[src/rtl/top_fetch.sv]
// Fetch stage: PC register, variable-latency instruction memory handshake
// and the IF/ID pipeline register. A redirect that arrives while a request is
// outstanding is remembered and the late response is dropped.
module top_fetch #(
    parameter int                    DATA_WIDTH = 32,
    parameter logic [DATA_WIDTH-1:0] RESET_PC   = '0
) (
    input  logic                  clk,
    input  logic                  rst,
    input  logic                  PCsrc_E,
    input  logic [DATA_WIDTH-1:0] PCTarget_E,
    input  logic                  stall,
    input  logic                  flush_D,
    output logic                  imem_req,
    output logic [DATA_WIDTH-1:0] imem_addr,
    input  logic                  imem_ready,
    input  logic [31:0]           imem_rdata,
    output logic [31:0]           instr_D,
    output logic [DATA_WIDTH-1:0] PC_D,
    output logic [DATA_WIDTH-1:0] PCPlus4_D,
    output logic                  valid_D
);

    localparam logic [31:0] NOP = 32'h0000_0013;

    typedef enum logic [1:0] {FETCH, DISCARD, HOLD} state_t;

    state_t                state, state_nx;
    logic [DATA_WIDTH-1:0] pc_f, pc_nx, pc_plus4, target;
    logic [DATA_WIDTH-1:0] old_addr, hold_pc;
    logic [31:0]           hold_instr;
    logic                  hold_cap, old_cap;
    logic                  ld;
    logic [31:0]           ld_instr;
    logic [DATA_WIDTH-1:0] ld_pc;

    assign target   = PCTarget_E & ~DATA_WIDTH'(3);
    assign pc_plus4 = pc_f + DATA_WIDTH'(4);

    // State register
    always_ff @(posedge clk or posedge rst) begin
        if (rst) state <= FETCH;
        else     state <= state_nx;
    end

    // Next state, next PC and buffer capture strobes; redirect beats stall
    always_comb begin
        state_nx = state;
        pc_nx    = pc_f;
        hold_cap = 1'b0;
        old_cap  = 1'b0;
        case (state)
            FETCH: begin
                if (imem_ready) begin
                    if (PCsrc_E) begin
                        pc_nx = target;
                    end else if (stall) begin
                        hold_cap = 1'b1;
                        state_nx = HOLD;
                    end else begin
                        pc_nx = pc_plus4;
                    end
                end else if (PCsrc_E) begin
                    old_cap  = 1'b1;
                    pc_nx    = target;
                    state_nx = DISCARD;
                end
            end
            DISCARD: begin
                if (PCsrc_E)    pc_nx    = target;
                if (imem_ready) state_nx = FETCH;
            end
            HOLD: begin
                if (PCsrc_E) begin
                    pc_nx    = target;
                    state_nx = FETCH;
                end else if (!stall) begin
                    pc_nx    = hold_pc + DATA_WIDTH'(4);
                    state_nx = FETCH;
                end
            end
            default: state_nx = FETCH;
        endcase
    end

    // Memory request outputs and IF/ID load selection
    always_comb begin
        imem_req  = !rst && (state != HOLD);
        imem_addr = (state == DISCARD) ? old_addr : pc_f;
        ld        = 1'b0;
        ld_instr  = imem_rdata;
        ld_pc     = pc_f;
        if (state == FETCH && imem_ready && !PCsrc_E && !stall) begin
            ld = 1'b1;
        end else if (state == HOLD && !PCsrc_E && !stall) begin
            ld       = 1'b1;
            ld_instr = hold_instr;
            ld_pc    = hold_pc;
        end
    end

    // PC, address latch and hold buffer
    always_ff @(posedge clk or posedge rst) begin
        if (rst) begin
            pc_f       <= RESET_PC;
            old_addr   <= '0;
            hold_pc    <= '0;
            hold_instr <= '0;
        end else begin
            pc_f <= pc_nx;
            if (old_cap) old_addr <= pc_f;
            if (hold_cap) begin
                hold_pc    <= pc_f;
                hold_instr <= imem_rdata;
            end
        end
    end

    // IF/ID register: flush > stall > load; an unloaded cycle leaves a bubble
    always_ff @(posedge clk or posedge rst) begin
        if (rst) begin
            instr_D   <= NOP;
            PC_D      <= '0;
            PCPlus4_D <= '0;
            valid_D   <= 1'b0;
        end else if (flush_D) begin
            instr_D <= NOP;
            valid_D <= 1'b0;
        end else if (!stall) begin
            if (ld) begin
                instr_D   <= ld_instr;
                PC_D      <= ld_pc;
                PCPlus4_D <= ld_pc + DATA_WIDTH'(4);
                valid_D   <= 1'b1;
            end else begin
                valid_D <= 1'b0;
            end
        end
    end

endmodule

[config.mk]
export PLATFORM = ihp-sg13g2
export DESIGN_NAME = top_fetch
export DESIGN_NICKNAME = d
export VERILOG_FILES = /design/src/rtl/top_fetch.sv
export SDC_FILE = /design/constraint.sdc
export NUM_CORES = 1
export LEC_CHECK = 0
export ABC_CLOCK_PERIOD_IN_PS = 12250
export CAP_MARGIN = 5
export CELL_PAD_IN_SITES_DETAIL_PLACEMENT = 1
export CELL_PAD_IN_SITES_GLOBAL_PLACEMENT = 2
export CORE_AREA = 35 35 262 378
export CTS_BUF_LIST = sg13g2_buf_4 sg13g2_buf_8 sg13g2_buf_16
export CTS_CLUSTER_SIZE = 4
export DETAILED_ROUTE_END_ITERATION = 16
export DIE_AREA = 0 0 297 413
export DONT_BUFFER_PORTS = 1
export PLACE_DENSITY_LB_ADDON = 0.1
export SLEW_MARGIN = 20
export SYNTH_ARGS = -nofsm -noshare
export SYNTH_HDL_FRONTEND = slang
export SYNTH_SLANG_ARGS = --single-unit
[constraint.sdc]
create_clock -name clk -period 12.25 [get_ports clk]
set_clock_uncertainty 0.05 [all_clocks]
set_input_delay 2.45 -clock clk [delete_from_list [all_inputs] [get_ports clk]]
set_output_delay 2.45 -clock clk [all_outputs]
set_load 0.005 [all_outputs]
==> flow_summary.ini, run 1 <==
[yosys]
synth.most_common_cell = dfrbpq_1
ys_seq_area_frac = 0.482
ys_seq_elements = 225
synth_top_cell_by_area = dfrbpq_1
ys_types = 37
synthTopCellsByCount = dfrbpq_1, nand2_1, mux2_1
ys_warn_count = 1
synthFlopType = dfrbpq_1
yosysTopAreaCellShare = 0.482
netlist_top_cells_area = dfrbpq_1, mux2_1, nand2_1
syn-num-nets = 1397
synthCells = 1327
netlist_area_mm2 = 0.0229
synth.avg_cell_area_um2 = 17.2

[layout]
area_growth_pct = 13.3
layout.cells.non_filler = 1403
nets = 1466
multi_input_area_mm2 = 0.0101
fin_util = 0.336
num_antenna_cells = 0
drive_gt1_frac = 0.0720
register_area_mm2 = 0.0110
n_fill_cell = 5277

[placement]
dp.cells = 1320
globalplace.congestion = 0.532
dp_hpwl_mm = 50.7
portBuffers = 0

[job]
max_cap_viol_count = 0

[drt]
dr.pass1.iters = 4
metal3_length_mm = 30.1
wl_metal4_um = 324
drtIter0Drc = 355
ant_nets = 0
totalWireLength_mm = 64.3
drt-metal2-wl_mm = 33.9
via_per_inst = 6.77
wl_per_cell_um = 45.8
vias = 9504
drc_errors = 0

[critical_path]
worstSetupStartpointType = input pin
endpoint = imem_req
cp-end-kind = primary output
crit_arrival_ns = 2.53
critPathBufInv = 0
path_delay_family = simple AND/OR/NAND/NOR gates
cp_slowest_stage_delay_ns = 0.08
crit_type = input pin to primary output
crit_chain = nor2_1
r2r-end = PCPlus4_D[17]$_DFFE_PP0P_
path_max_fanout = 2
path_depth = 1
crit_required_ns = 9.75
rrSetupSlack_ns = 9.63
rr_worst_depth = 12
r2r-start = state[1]$_DFFE_PP0P_
crit_slowest_cell = nor2_1
cp-startpoint = rst

[die]
placementRows = 90
core_region_area_mm2 = 0.0771
num_tap_cells = 0
die-area_mm2 = 0.123
die_w_um = 297
initial_core_util = 0.297
die_y_um = 413
io-pin-count = 200

[clock_tree]
htree_num_levels = 4
cts_max_path_buffers = 3
ctsHoldBuffers = 0
clk_latency_ns = 0.31
cts_tree = done
clk_pin_slew_ns = 0.02
cts_buffers = 74
cts_setup_buffers = 0
cts-resized-gates = 0
clock_sinks = 225
root_buffer = buf_16

[power]
switching_share = 0.203
switchingPower_uw = 587
pwr-share-clk = 0.449
leakage_nw = 3270
p_per_area_mw_per_mm2 = 112
p_comb_frac = 0.093
pwr-share-seq = 0.458
peakVddDrop_mv = 1.89
p_int_mw = 2.30

[global_route]
metal3_usage = 0.115
grt_pass1_wl_mm = 91.6
antenna_found_initial = 0
grt-ovfl-total = 0
grtUsagemetal2 = 0.160
grt_start_max_net_pins = 59
grt_most_used_layer = Metal2
grt_pass1_vias = 10500
grtUsagemetal4 = 0.000753
grt_util_all_layers = 0.0681

[sta]
worst_slew_pin_slew_ns = 0.653
hold-worst-slack_ns = 0.234
period_needed_ns = 5.03
slew_violations = 0
setup_tns_ns = 0
finalHoldViolCount = 0
finalSetupViolCount = 0
max_freq_mhz = 199
max_slew_margin = 0.740
timing.final.crit_share = 0.411
drv_fanout = 1
rsz0062_at_grt = false

[run_status]
status = complete, but fails checks
failed_checks = fanout limit

[worst_hold_path]
hold_path_class = register to register
## how the worst min path moves through the flow
stage | start | cells past startpoint | endpoint | slack [ns]
2_1_floorplan | old_addr[16]$_DFFE_PP0P_ | 2 | old_addr[16]$_DFFE_PP0P_ | 0.21
3_3_place_gp | old_addr[26]$_DFFE_PP0P_ | 2 | old_addr[26]$_DFFE_PP0P_ | 0.22
3_5_place_dp | old_addr[16]$_DFFE_PP0P_ | 2 | old_addr[16]$_DFFE_PP0P_ | 0.23
4_1_cts | old_addr[16]$_DFFE_PP0P_ | 2 | old_addr[16]$_DFFE_PP0P_ | 0.23
5_1_grt | instr_D[1]$_DFFE_PP1P_ | 2 | instr_D[1]$_DFFE_PP1P_ | 0.25
6_report | old_addr[16]$_DFFE_PP0P_ | 2 | old_addr[16]$_DFFE_PP0P_ | 0.23
## metal layers
layer	vias to the layer above	share of wire
Metal1	4892	-
Metal2	4567	0.53
Metal3	45	0.47
Metal4	0	0.0050
Metal5	-	0
## flip-flops by register name, indices dropped and copies added, names as in the netlist
name,count
valid_D,1
hold_instr,32
PCPlus4_D,30
instr_D,32
pc_f,32
old_addr,32
hold_pc,32
PC_D,32
state,2
## cell families after synthesis
logic type / after synthesis / share of synthesized area
and+or+nand+nor: 458 / 0.173
AOI/OAI and AO/OA: 266 / 0.113
DFF: 225 / 0.482
buffers and inverters: 172 / 0.0783
muxes: 146 / 0.116
xor gates and xnor gates: 60 / 0.0381
## placed cells by master (no fill, tap or decap), drive strengths merged
cell,netlist,routed
dfrbpq,225,225
buf,141,215
nand2,182,182
mux2,146,146
o21ai,114,114
a21oi,102,102
nor2,77,77
nand3,52,52
xnor2,35,35
inv,31,33
xor2,25,25
nand4,25,25
nor3,23,23
nand2b,22,22
and2,22,22
a22oi,21,21
a221oi,15,15
a21o,14,14
and3,11,11
nor2b,10,10
nor4,10,10
or2,9,9
and4,6,6
nand3b,6,6
or4,3,3
## power by group through the flow
stage               Clock [mW]  Combinational, mW  Sequential (mW)
CTS                       1.31              0.277             1.34
floorplan                    0              0.257             1.29
global route              1.35              0.305             1.35
detailed placement           0              0.275             1.34
global placement             0              0.272             1.34
finish                    1.30              0.269             1.33
## stage by stage
stage / instance area (um^2) / setup slack (ns) / total power, mW
2_1_floorplan: 22900 / 5.73 / 1.54
4_1_cts: 25900 / 7.20 / 2.92
3_3_place_gp: 22200 / 7.19 / 1.61
6_report: 25900 / 7.22 / 2.89
3_5_place_dp: 22200 / 7.20 / 1.62
5_1_grt: 25900 / 7.19 / 3.01
## area by class of cell
class,instances,share of cell area
multi-input combinational,930,0.388
inverter,31,0.00651
clock inverter,2,0.000490
sequential,225,0.425
timing repair buffer,134,0.0375
clock buffer,81,0.142
Power figures use the tool's default switching activity.
==> run 2: changes to the inputs <==
- ABC_CLOCK_PERIOD_IN_PS: 12250 -> 4160
- clock period: 12.25 -> 4.16 ns (I/O delays scaled with it)
==> flow_summary.ini, run 2 (synthesized netlist as in run 1, its figures left out) <==
[critical_path]
crit_chain = inv_1, nor2_1, buf_1, buf_1, mux2_1
cp_slowest_stage_delay_ns = 0.29
cp-end-kind = primary output
crit_type = register to primary output
critPathBufInv = 3
crit_required_ns = 3.28
path_max_fanout = 8
crit_top_cell = buf_1
crit_arrival_ns = 1.86
crit_slowest_cell = buf_1
worstSetupStartpointType = register
path_delay_family = buffers and inverters

[sta]
rsz0062_at_grt = false
drv_fanout = 1
finalSetupViolCount = 0
setup_tns_ns = 0
max_freq_mhz = 364
worst_slew_pin_slew_ns = 0.650
finalHoldViolCount = 0
slew_violations = 0
timing.final.crit_share = 0.660
max_slew_margin = 0.741
period_needed_ns = 2.74

[run_status]
status = complete, but fails checks
failed_checks = fanout limit

[global_route]
grt_start_max_net_pins = 59
grt_pass1_vias = 10600
grt_util_all_layers = 0.0686
grt_pass1_wl_mm = 92.3
grt-ovfl-total = 0
antenna_found_initial = 0

[power]
peakVddDrop_mv = 4.43
switching_share = 0.203
p_per_area_mw_per_mm2 = 327
p_comb_frac = 0.092
p_int_mw = 6.78
leakage_nw = 3260
pwr-share-seq = 0.460
pwr-share-clk = 0.448
switchingPower_mw = 1.72

[drt]
wl_per_cell_um = 45.9
wl_metal4_mm = 1.19
drc_errors = 0
metal3_length_mm = 30.6
drtIter0Drc = 404
drt-metal2-wl_mm = 32.9
ant_nets = 0
via_per_inst = 6.87
totalWireLength_mm = 64.7
vias = 9687
dr.pass1.iters = 4

[clock_tree]
htree_num_levels = 4
cts-resized-gates = 0
cts_tree = done
root_buffer = buf_16
clock_sinks = 225
cts_buffers = 74
cts_setup_buffers = 0
cts_max_path_buffers = 3
ctsHoldBuffers = 0
clk_latency_ns = 0.32
clk_pin_slew_ns = 0.02

[placement]
portBuffers = 0
globalplace.congestion = 0.534
dp_hpwl_mm = 50.5

[layout]
area_growth_pct = 13.5
final_common_cell = dfrbpq_1
fin_util = 0.337
nets = 1474
layout_common_cells = dfrbpq_1, nand2_1, mux2_1, buf_1, o21ai_1
drive_gt1_frac = 0.0737
num_antenna_cells = 0

[job]
max_cap_viol_count = 0

[die]
num_tap_cells = 0
die_w_um = 297
io-pin-count = 200
die-area_mm2 = 0.123
initial_core_util = 0.297
core_region_area_mm2 = 0.0771
die_y_um = 413
placementRows = 90

[worst_hold_path]
hold_path_class = register to register
-- run 2: cell types whose count changed in the layout (fill, tap and decap cells not counted), sizes merged --
cell,before,now
buf,215,223
-- run 2: power groups by stage --
stage                     clock, mW  combinational (mW)  sequential (mW)
final                          3.81               0.785             3.91
after global routing           3.98               0.889             3.99
after CTS                      3.86               0.808             3.94
after detailed placement          0               0.804             3.96
after global placement            0               0.795             3.95
after floorplan                   0               0.757             3.76
-- run 2: routing by layer --
| metal | vias to the layer above | GRT usage | part of all wire |
|---|---|---|---|
| Metal1 | 4902 | - | - |
| Metal2 | 4694 | 0.162 | 0.51 |
| Metal3 | 89 | 0.116 | 0.47 |
| Metal4 | 2 | 0.000856 | 0.018 |
| Metal5 | - | 0 | 0.00011 |
-- run 2: area by class of cell --
cell class | instances | area [um^2]
clock buffers | 81 | 3670
clock inverters | 2 | 12.7
fillers | 5320 | 51100
inverters | 31 | 171
multi-input cells | 930 | 10100
flip-flops and latches | 225 | 11000
repair buffers | 142 | 1030
-- run 2: worst register-to-register path, stage by stage (launching register included) --
cell and delay [ns]:
dfrbpq_1 0.26, buf_1 0.25, nand2b_1 0.15, buf_1 0.20, buf_1 0.27, o21ai_1 0.14, a22oi_1 0.20, and2_1 0.20
buf_1 0.21, nand4_1 0.15, xor2_1 0.17, o21ai_1 0.10
-- run 2: through the flow --
| step | hold slack (ns) | setup slack [ns] | std cells | cell area, um^2 | power (mW) |
|---|---|---|---|---|---|
| 2_1_floorplan | 0.213 | 1.14 | 1327 | 22900 | 4.52 |
| 3_3_place_gp | 0.221 | 1.36 | 1328 | 22300 | 4.74 |
| 3_5_place_dp | 0.227 | 1.33 | 1328 | 22300 | 4.76 |
| 4_1_cts | 0.234 | 1.39 | 1411 | 26000 | 8.61 |
| 5_1_grt | 0.247 | 1.27 | 1411 | 26000 | 8.86 |
| 6_report | 0.232 | 1.42 | 1411 | 26000 | 8.50 |
-- run 2: path summary, 6_finish.rpt --
kind,to,cells after the start,from,slack [ns]
worst max register to register,PCPlus4_D[17]$_DFFE_PP0P_,11,state[0]$_DFFE_PP0P_,1.69
worst min-delay path,old_addr[4]$_DFFE_PP0P_,2,old_addr[4]$_DFFE_PP0P_,0.23
worst max-delay path,imem_addr[0],5,state[0]$_DFFE_PP0P_,1.42
min in group asynchronous,hold_instr[16]$_DFFE_PP0P_,2,rst,0.92
max in group asynchronous,hold_instr[5]$_DFFE_PP0P_,5,rst,2.36
worst min register to register,old_addr[4]$_DFFE_PP0P_,2,old_addr[4]$_DFFE_PP0P_,0.23
==> run 3: changes to the inputs <==
- ABC_CLOCK_PERIOD_IN_PS: 4160 -> 2700
- clock period: 4.16 -> 2.7 ns (I/O delays scaled with it)
==> flow_summary.ini, run 3 (synthesized netlist as in run 1, its figures left out) <==
[global_route]
grt-ovfl-total = 0
grt_pass1_wl_mm = 92.0
grt_pass1_vias = 10600
grt_util_all_layers = 0.0683
grt_start_max_net_pins = 59
antenna_found_initial = 0

[drt]
totalWireLength_mm = 64.4
metal3_length_mm = 30.0
via_per_inst = 6.71
vias = 9674
ant_nets = 0
wl_metal4_um = 495
dr.pass1.iters = 4
wl_per_cell_um = 44.7
drtIter0Drc = 377
drt-metal2-wl_mm = 33.9
drc_errors = 0

[clock_tree]
clk_pin_slew_ns = 0.02
root_buffer = buf_16
cts_setup_buffers = 0
cts_tree = done
clk_latency_ns = 0.32
clock_sinks = 225
cts_max_path_buffers = 3
cts_buffers = 74
cts-resized-gates = 0
ctsHoldBuffers = 0
htree_num_levels = 4

[die]
num_tap_cells = 0
initial_core_util = 0.297
die_w_um = 297
die_y_um = 413
core_region_area_mm2 = 0.0771
die-area_mm2 = 0.123
placementRows = 90
io-pin-count = 200

[critical_path]
rr_worst_depth = 9
path_max_fanout = 8
r2r-end = PCPlus4_D[17]$_DFFE_PP0P_
crit_type = register to primary output
crit_arrival_ns = 1.71
worstSetupStartpointType = register
crit_required_ns = 2.11
rrSetupSlack_ns = 0.49
cp-end-kind = primary output
r2r-start = state[0]$_DFFE_PP0P_

[layout]
fin_area_mm2 = 0.0263
layout_common_cells = dfrbpq_1, nand2_1, buf_1, mux2_1, o21ai_1
drive_gt1_frac = 0.0867
register_area_mm2 = 0.0110
area_growth_pct = 14.9
n_fill_cell = 5296
nets = 1504
num_antenna_cells = 0
final_common_cell = dfrbpq_1
multi_input_area_mm2 = 0.0101

[placement]
globalplace.congestion = 0.534
dp_hpwl_mm = 50.8
portBuffers = 0
dpl_cell_area_mm2 = 0.0226

[power]
leakage_nw = 3250
p_per_area_mw_per_mm2 = 499
peakVddDrop_mv = 4.13

[sta]
rsz0062_at_grt = false
period_needed_ns = 2.30
worst_slew_pin_slew_ns = 0.539
max_slew_margin = 0.785
max_freq_mhz = 435
finalHoldViolCount = 0
slew_violations = 0
drv_fanout = 1
setup_tns_ns = 0
finalSetupViolCount = 0
timing.final.crit_share = 0.851

[job]
max_cap_viol_count = 0

[run_status]
status = complete, but fails checks
failed_checks = fanout limit

[worst_hold_path]
whs_endpoint = old_addr[16]$_DFFE_PP0P_
hp-start = old_addr[16]$_DFFE_PP0P_
min_path_cells = 2
hold_path_class = register to register
## run 3: layout make-up
cell class / count / area share
clock buffers: 81 / 0.140
clock inverters: 2 / 0.000483
inverters: 31 / 0.00663
multi-input cells: 930 / 0.383
flip-flops and latches: 225 / 0.419
repair buffers: 172 / 0.0508
## run 3: power by group
part	switching [mW]	internal, mW
logic	0.650	0.588
registers	0.481	5.53
clock network	1.54	4.34
total	2.67	10.5
## run 3: metrics by stage
step	worst slack, ns	utilization	power [mW]	cells	hold slack [ns]
after floorplan	0.913	-	6.94	1327	0.213
after global placement	0.365	0.293	7.33	1358	0.222
after detailed placement	0.339	0.293	7.34	1358	0.226
after CTS	0.314	0.341	13.3	1441	0.211
after global routing	0.225	0.341	13.7	1441	0.207
final	0.403	0.341	13.1	1441	0.229
## run 3: how the worst max path moves through the flow
| stage | start | to | slack (ns) | depth (start not counted) |
|---|---|---|---|---|
| finish | state[0]$_DFFE_PP0P_ | imem_addr[0] | 0.40 | 5 |
| global route | state[0]$_DFFE_PP0P_ | imem_addr[0] | 0.22 | 5 |
| CTS | state[0]$_DFFE_PP0P_ | imem_addr[0] | 0.31 | 5 |
| detailed placement | PCsrc_E | instr_D[2]$_DFFE_PP0P_ | 0.34 | 9 |
| global placement | PCsrc_E | instr_D[2]$_DFFE_PP0P_ | 0.36 | 9 |
| floorplan | rst | PCPlus4_D[10]$_DFFE_PP0P_ | 0.91 | 1 |
## run 3: routing by layer
| layer | vias up | share of wire | GRT usage |
|---|---|---|---|
| Metal1 | 4969 | - | - |
| Metal2 | 4611 | 0.53 | 0.164 |
| Metal3 | 92 | 0.47 | 0.113 |
| Metal4 | 2 | 0.0077 | 0 |
| Metal5 | - | 0.00017 | 0 |
## run 3: worst max-delay path, stage by stage, from the launching register on
cell and delay (ns):
dfrbpq_1 0.30, inv_1 0.18, nor2_1 0.31, buf_8 0.18, buf_1 0.18, mux2_1 0.24
